$ cat src/rtl/cva6_commit_trace_buffer.sv
// ============================================================================
// Module   : cva6_commit_trace_buffer
// Brief    : Captures up to two retired instructions per cycle into a
//            circular buffer and drains them one per cycle over a
//            valid/ready stream. Overflowing commits are dropped and counted.
// Revision : 1.0 - initial release
// ============================================================================
`timescale 1ns/1ps
`default_nettype none

module cva6_commit_trace_buffer #(
    parameter int unsigned Depth        = 16,
    parameter int unsigned XLEN         = 64,
    parameter int unsigned DropCntWidth = 32
) (
    input  logic                         clk_i,
    input  logic                         rst_i,
    input  logic                         enable_i,
    input  logic                         flush_i,
    input  logic [1:0]                   commit_valid_i,
    input  logic [1:0][XLEN-1:0]         commit_pc_i,
    input  logic [1:0][31:0]             commit_insn_i,
    input  logic [1:0]                   commit_exc_i,
    output logic                         trace_valid_o,
    input  logic                         trace_ready_i,
    output logic [XLEN-1:0]              trace_pc_o,
    output logic [31:0]                  trace_insn_o,
    output logic                         trace_exc_o,
    output logic [$clog2(Depth):0]       count_o,
    output logic [DropCntWidth-1:0]      drop_cnt_o
);

    localparam int unsigned PtrW = $clog2(Depth);
    localparam int unsigned CntW = PtrW + 1;

    // Entry storage; deliberately not reset (only pointers define validity)
    logic [XLEN-1:0]         ram_pc_q   [Depth];
    logic [31:0]             ram_insn_q [Depth];
    logic                    ram_exc_q  [Depth];

    logic [PtrW-1:0]         wr_ptr_q, wr_ptr_d;
    logic [PtrW-1:0]         rd_ptr_q, rd_ptr_d;
    logic [CntW-1:0]         count_q, count_d;
    logic [DropCntWidth-1:0] drop_cnt_q, drop_cnt_d;

    logic                    head_valid;
    logic                    pop;
    logic [CntW:0]           free;
    logic [1:0]              cand;
    logic [1:0]              acc;
    logic [1:0]              n_acc;
    logic [1:0]              n_drop;
    logic [DropCntWidth:0]   drop_sum;
    logic [1:0][PtrW-1:0]    wr_addr;

    assign head_valid = (count_q != '0);

    // Push acceptance, compaction, drop accounting and next-state pointers
    always_comb begin
        pop        = head_valid & trace_ready_i;
        // A same-cycle pop frees one slot for the incoming pushes
        free       = (CntW+1)'(Depth) - {1'b0, count_q} + (CntW+1)'(pop);
        cand       = enable_i ? commit_valid_i : 2'b00;
        // Port 0 is older, so it always gets the first free slot
        acc[0]     = cand[0] & (free != '0);
        acc[1]     = cand[1] & (cand[0] ? (free >= (CntW+1)'(2)) : (free != '0));
        n_acc      = {1'b0, acc[0]} + {1'b0, acc[1]};
        n_drop     = {1'b0, cand[0] & ~acc[0]} + {1'b0, cand[1] & ~acc[1]};
        // Port 1 lands right behind port 0 only when port 0 was written
        wr_addr[0] = wr_ptr_q;
        wr_addr[1] = wr_ptr_q + PtrW'(acc[0]);
        drop_sum   = {1'b0, drop_cnt_q} + (DropCntWidth+1)'(n_drop);
        drop_cnt_d = drop_sum[DropCntWidth] ? '1 : drop_sum[DropCntWidth-1:0];
        wr_ptr_d   = wr_ptr_q + PtrW'(n_acc);
        rd_ptr_d   = rd_ptr_q + PtrW'(pop);
        count_d    = count_q + CntW'(n_acc) - CntW'(pop);
        // Flush empties the buffer, discards this cycle's commits, keeps drops
        if (flush_i) begin
            acc        = 2'b00;
            wr_ptr_d   = '0;
            rd_ptr_d   = '0;
            count_d    = '0;
            drop_cnt_d = drop_cnt_q;
        end
    end

    // Pointer, occupancy and drop-counter registers
    always_ff @(posedge clk_i) begin
        if (rst_i) begin
            wr_ptr_q   <= '0;
            rd_ptr_q   <= '0;
            count_q    <= '0;
            drop_cnt_q <= '0;
        end else begin
            wr_ptr_q   <= wr_ptr_d;
            rd_ptr_q   <= rd_ptr_d;
            count_q    <= count_d;
            drop_cnt_q <= drop_cnt_d;
        end
    end

    // Entry RAM writes for accepted commits (ignored while in reset)
    always_ff @(posedge clk_i) begin
        for (int p = 0; p < 2; p++) begin
            if (acc[p] && !rst_i) begin
                ram_pc_q[wr_addr[p]]   <= commit_pc_i[p];
                ram_insn_q[wr_addr[p]] <= commit_insn_i[p];
                ram_exc_q[wr_addr[p]]  <= commit_exc_i[p];
            end
        end
    end

    // First-word fall-through head, zeroed while empty
    assign trace_valid_o = head_valid;
    assign trace_pc_o    = head_valid ? ram_pc_q[rd_ptr_q]   : '0;
    assign trace_insn_o  = head_valid ? ram_insn_q[rd_ptr_q] : '0;
    assign trace_exc_o   = head_valid ? ram_exc_q[rd_ptr_q]  : 1'b0;
    assign count_o       = count_q;
    assign drop_cnt_o    = drop_cnt_q;

endmodule

`default_nettype wire

$ cat config.mk
export PLATFORM = asap7
export DESIGN_NAME = cva6_commit_trace_buffer
export DESIGN_NICKNAME = d
export VERILOG_FILES = /design/src/rtl/cva6_commit_trace_buffer.sv
export SDC_FILE = /design/constraint.sdc
export NUM_CORES = 2
export LEC_CHECK = 0
export ABC_AREA = 1
export CAP_MARGIN = 20
export CORE_AREA = 1 1 51.7 51.9
export CORNER = WC
export CTS_BUF_LIST = BUFx4_ASAP7_75t_R BUFx8_ASAP7_75t_R
export CTS_CLUSTER_DIAMETER = 25
export DETAILED_ROUTE_END_ITERATION = 8
export DIE_AREA = 0 0 52.7 52.9
export DONT_BUFFER_PORTS = 1
export HOLD_SLACK_MARGIN = 6.0
export PLACE_DENSITY = 0.89
export REMOVE_ABC_BUFFERS = 1
export SYNTH_ARGS = -nofsm -noshare
export SYNTH_HDL_FRONTEND = slang
export SYNTH_SLANG_ARGS = --single-unit
$ cat constraint.sdc
# times in ps, capacitances in fF
create_clock -name clk_i -period 1710 [get_ports clk_i]
set_input_delay 171 -clock clk_i [delete_from_list [all_inputs] [get_ports clk_i]]
set_output_delay 171 -clock clk_i [all_outputs]
set_load 1 [all_outputs]
Yosys cells after proc, flatten, opt, wreduce, memory -nomap -nowiden:

Memory sizes are Yosys's and may differ from the RTL's. A register that Yosys moved wholly into a read port is not among the register bits.
Cells that the tools add are included.

* bitwise operators: 7
* multipliers: 0
* shift-type cells: 0
* equality and inequality tests: 0
* multiplexer cells: 14
* magnitude comparators: 1
* add/sub/neg operators: 10
* divide/modulo/power cells: 0
* reduce and logical (&&, ||, !) cells: 6

Operator list (count)
* 32-bit two-way mux: 2
* 64-bit two-way mux: 1
* 32-bit by 2-bit adder with 33-bit output: 1
* 4-bit two-way mux: 3
* 4-bit by 1-bit adder with 4-bit output: 2
* 6-bit by 1-bit adder with 6-bit output: 1
* 6-bit by 2-bit >= comparator with 1-bit output, second input constant: 1
* 1-bit two-way mux: 6
* 6-bit nonzero test: 1
* 5-bit by 5-bit subtractor with 6-bit output, first input constant: 1
* 5-bit by 2-bit adder with 5-bit output: 1
* 1-bit AND: 5
* 5-bit nonzero test: 1
* 5-bit by 1-bit subtractor with 5-bit output: 1
* 1-bit by 1-bit adder with 2-bit output: 2
* 4-bit by 2-bit adder with 4-bit output: 1
* 2-bit two-way mux: 2
* 1-bit logical AND: 2
* 1-bit NOT: 2
* 2-bit OR reduction: 1
* 1-bit logical NOT: 1

* memories: 3
* bits in writable memories: 1552
* memory bits (read-only): 0
* latch bits: 0
* register bits after elaboration: 45
* input bits: 201
* logic and storage cells: 45

Memories
* ram_pc_q: words 16, width 64, read ports 1, clocked after Yosys merged registers in 1, write ports 2, line 37 `logic [XLEN-1:0] ram_pc_q [Depth];`
* ram_insn_q: words 16, width 32, read ports 1, clocked after Yosys merged registers in 1, write ports 2, line 38 `logic [31:0] ram_insn_q [Depth];`
* ram_exc_q: words 16, width 1, read ports 1, clocked after Yosys merged registers in 1, write ports 2, line 39 `logic ram_exc_q [Depth];`

Longest topological paths before layout:

* depth in word-level cells: 11
* depth in mapped cells: 17
* depth with buffers taken out: 16

Worst setup path before layout:

No wires, ideal clock.

* kind: input to register
* start point: input port flush_i
* end point: memory ram_insn_q[3][23]
* setup time: 30.0 ps
* slack: 946.3 ps
* path buffers: 4
* stages on the path: 12
* arrival: 733.7 ps
* cell sequence: BUFx2 -> NOR2x1 -> INVx1 -> NOR3x1 -> NAND2x1 -> NOR2x1 -> BUFx2 -> AOI21x1 -> BUFx2 -> BUFx2 -> NAND2x1 -> NAND2x1

RTL lines
* from (decl): line 19 `input logic flush_i,`
* to (decl): line 38

==> impl_metrics.csv <==
group,metric,value,unit
run_status,outcome,"finished, violations left",
run_status,violations,"max-slew violations",
worst_setup_path,crit_fanout,36,
timing,period_share,72.1,%
floorplanning,initial_core_util,59.6,%
power,intPower,0.00160,W
clock_network,clock_path_buffers,3,
power,seqPwrFrac,46.6,%
synth,ys_ff_latch,1597,
timing,worst_pin_slew,339,ps
run,drv_cap,0,
timing,postLayoutSetupSlackWorst,476,ps
worst_setup_path,cpPeakStageDelay,140,ps
placed_design,place_congestion,0.594,
power,p_per_area,1460,nW/um2
power,combPwrFrac,18.8,%
worst_setup_path,cp_cell_sequence,"NOR2x2 > NOR2x1 > NAND2x1 > OAI21x1 > INVx2 > NAND2x2 > NOR2x2 > BUFx5 > NAND2x2 > BUFx3 > BUFx5 > NOR2x1 > AOI21x1 > OAI21x1",
detailed_routing,ant_nets,0,
synth,yosysSeqAreaShare,30.4,%
power,p_sw_share,27.7,%
detailed_routing,drc,0,
clock_network,cts_tree,"built",
synth,synthesis.area,1530,um2
timing,whs,21.5,ps
global_routing,grt_max_degree,100,
power,max-vdd-ir-drop,0.733,mV
global_routing,grt_pass1_vias,105287,
placed_design,dpl.hpwl,25900,um
global_routing,grt-ovfl-total,0,
finish,diodes,0,
worst_setup_path,critPathSlowestCell,"NAND2x2",
synth,synth-async-reset-ratio,0,%
worst_setup_path,crit_type,"register to register",
timing,finalSetupViolations,0,
finish,fill_cells,12372,
worst_setup_path,crit_arrival,1388,ps
floorplanning,rows,188,
clock_network,clk_latency,172,ps
floorplanning,core_area,2570,um2
detailed_routing,detail_route.wl_per_cell,3.43,um
timing,finalHoldViolCount,0,
synth,synth.distinct_cells,30,
synth,synth_most_common_cell,"AO21x1",
timing,rsz0062_at_grt,"no",
worst_setup_path,cp.required,1864,ps
worst_setup_path,end_kind,"register",
floorplanning,die_w,52.7,um
placed_design,portBuffers,0,
clock_network,postCtsSetupRepairBufs,0,
global_routing,grt_pass1_wl,63700,um
timing,skew,11.6,ps
synth,synth_cells,12925,
power,p_clk_share,34.6,%
synth,synthTopCellsByCount,"1,994 x AO21x1, 1,978 x NAND2x1, 1,868 x OAI21x1",
timing,maxSlewViolCount,43,
synth,synth_top_flop_cell,"DFFHQNx1",
synth,synth_area_leaders,"DFFHQNx1 30%, OAI21x1 14%, AO21x1 11%",
detailed_routing,wirelength,44000,um
clock_network,root_buffer,"BUFx8",
global_routing,track_usage,18.4,%
synth,synth_area_per_cell,0.118,um2
synth,yosysTopAreaCell,"DFFHQNx1",
floorplanning,num_io_pins,336,
timing,slew_headroom,-5.83,%
floorplanning,die_y,52.9,um
synth,synth.top_cell.area_share,30.4,%
worst_setup_path,crit_buf_inv,4,
worst_setup_path,crit_family,"simple AND/OR/NAND/NOR gates",
timing,period_needed,1234,ps
worst_hold_path,hp-class,"input pin to register",
clock_network,htreeDepth,4,
detailed_routing,vias,119473,
clock_network,cts_sinks,1597,
synth,yosys_warnings,1,
detailed_routing,viasPerCell,9.30,
finish,nNetsFinal,12330,
timing,timing.fmax,811,MHz
finish,synthToLayoutAreaGrowth,0.434,%
clock_network,numCtsBuffers,196,
power,switchingPower,0.000621,W
clock_network,clkSlewWorstSetupHoldPaths,23,ps
finish,drive_above_1_share,8.19,%
placed_design,post-place-ws,517,ps
power,p_leak,20000,nW
worst_setup_path,start_kind,"register",
detailed_routing,dr.pass1.iters,6,
floorplanning,die_area,2790,um2
detailed_routing,drt-initial-drc-count,2526,
state kept, by name, summed over array words and instances, names as in the netlist:
name,count
ram_pc_q,1024
ram_insn_q,512
drop_cnt_o,32
ram_exc_q,16
count_o,5
rd_ptr_q,4
wr_ptr_q,4
worst reg2reg max path: cells and delay by family (launching register included):
kind            cells  stage delay (ps)
compound gates      3              127
buf+inv             4              377
flops               1              126
simple gates        7              586
layout by cell type (no fill, tap or decap), types with 2 or more instances in the layout:
| master | synthesis | final |
|---|---|---|
| OR3x1 | 5 | 5 |
| NAND2x1 | 1978 | 1977 |
| OA21x2 | 98 | 98 |
| DFFHQNx1 | 1597 | 1593 |
| DFFHQNx3 | 0 | 4 |
| CKINVDCx6p67 | 0 | 2 |
| BUFx6f | 0 | 32 |
| OAI21x1 | 1868 | 1868 |
| INVx4 | 0 | 9 |
| INVx1 | 967 | 959 |
| AO21x1 | 1994 | 1994 |
| BUFx4 | 0 | 78 |
| BUFx16f | 0 | 3 |
| BUFx3 | 47 | 73 |
| OR4x1 | 273 | 273 |
| NAND3x1 | 584 | 584 |
| NOR3x1 | 4 | 4 |
| BUFx8 | 0 | 242 |
| AO221x1 | 16 | 16 |
| AND2x2 | 79 | 79 |
| NOR2x1 | 759 | 758 |
| AND4x1 | 6 | 6 |
| BUFx5 | 2 | 124 |
| BUFx2 | 1365 | 184 |
| INVx3 | 0 | 9 |
| AOI21x1 | 1021 | 1021 |
| FAx1 | 4 | 4 |
| NAND2x2 | 5 | 6 |
| INVx6 | 0 | 7 |
| XOR2x2 | 29 | 29 |
| NOR2x2 | 4 | 5 |
| AND3x1 | 206 | 206 |
| INVx2 | 8 | 17 |
path summary, 6_finish.rpt:
| kind | start | to | slack (ps) | cells past startpoint |
|---|---|---|---|---|
| max | count_o[0] | ram_pc_q[14][56] | 476 | 14 |
| min reg2reg | ram_pc_q[6][62] | ram_pc_q[6][62] | 75 | 1 |
| max reg2reg | count_o[0] | ram_pc_q[14][56] | 476 | 14 |
| min | commit_pc_i[11] | ram_pc_q[0][11] | 21 | 3 |
cells by family (layout without fill, tap and decap cells):
| kind of cell | count (synthesis) | in the layout | share of synthesized area (%) |
|---|---|---|---|
| xor+xnor | 29 | 29 | 0.304 |
| buf+inv | 2389 | 1741 | 9.58 |
| flops | 1597 | 1597 | 30.4 |
| compound gates | 5001 | 5001 | 34.2 |
| fa+ha+maj | 4 | 4 | 0.0533 |
| simple gates | 3905 | 3905 | 25.4 |
power by group through the flow:
stage               sequential (W)  combinational, W  clock [W]
finish                     0.00104          0.000422   0.000775
global route               0.00105          0.000438   0.000796
CTS                        0.00104          0.000417   0.000764
detailed placement         0.00107          0.000393          0
global placement           0.00107          0.000388          0
floorplan                  0.00108          0.000400          0
area by class of cell:
type                    instances  area, um2  area share, %
flip-flops and latches       1597        466           30.3
clock inverters                30       3.03          0.197
clock buffers                 320       50.3           3.27
well taps                     566       16.5           1.07
repair buffers                416       39.9           2.59
inverters                     975       43.3           2.81
multi-input cells            8939        919           59.8
timing repair:
item | 4_1_cts | 5_1_grt
hold buffers | 145 | 0
gates resized for setup | 0 | 0
hold endpoints to repair | 1198 | 0
per-stage QoR:
stage / TNS [ps] / util (%) / cells / total power (W) / cell area (um2)
after floorplan: -5322670 / - / 11511 / 0.00148 / 1430
after detailed placement: 0 / 57.3 / 12345 / 0.00146 / 1470
after global routing: 0 / 59.8 / 12843 / 0.00228 / 1540
after CTS: 0 / 59.8 / 12840 / 0.00222 / 1540
after global placement: 0 / 57.3 / 12345 / 0.00146 / 1470
final: 0 / 59.8 / 12843 / 0.00224 / 1540
layer usage:
layer,up-vias,routed length (um),global-route usage [%]
M1,41325,-,-
M2,63205,11700,40.3
M3,13262,20900,37.2
M4,1571,9370,7.52
M5,96,1900,4.82
M6,14,97,0.0682
M7,-,18,0.0396
Note: power is estimated with default switching activity, not from simulation.
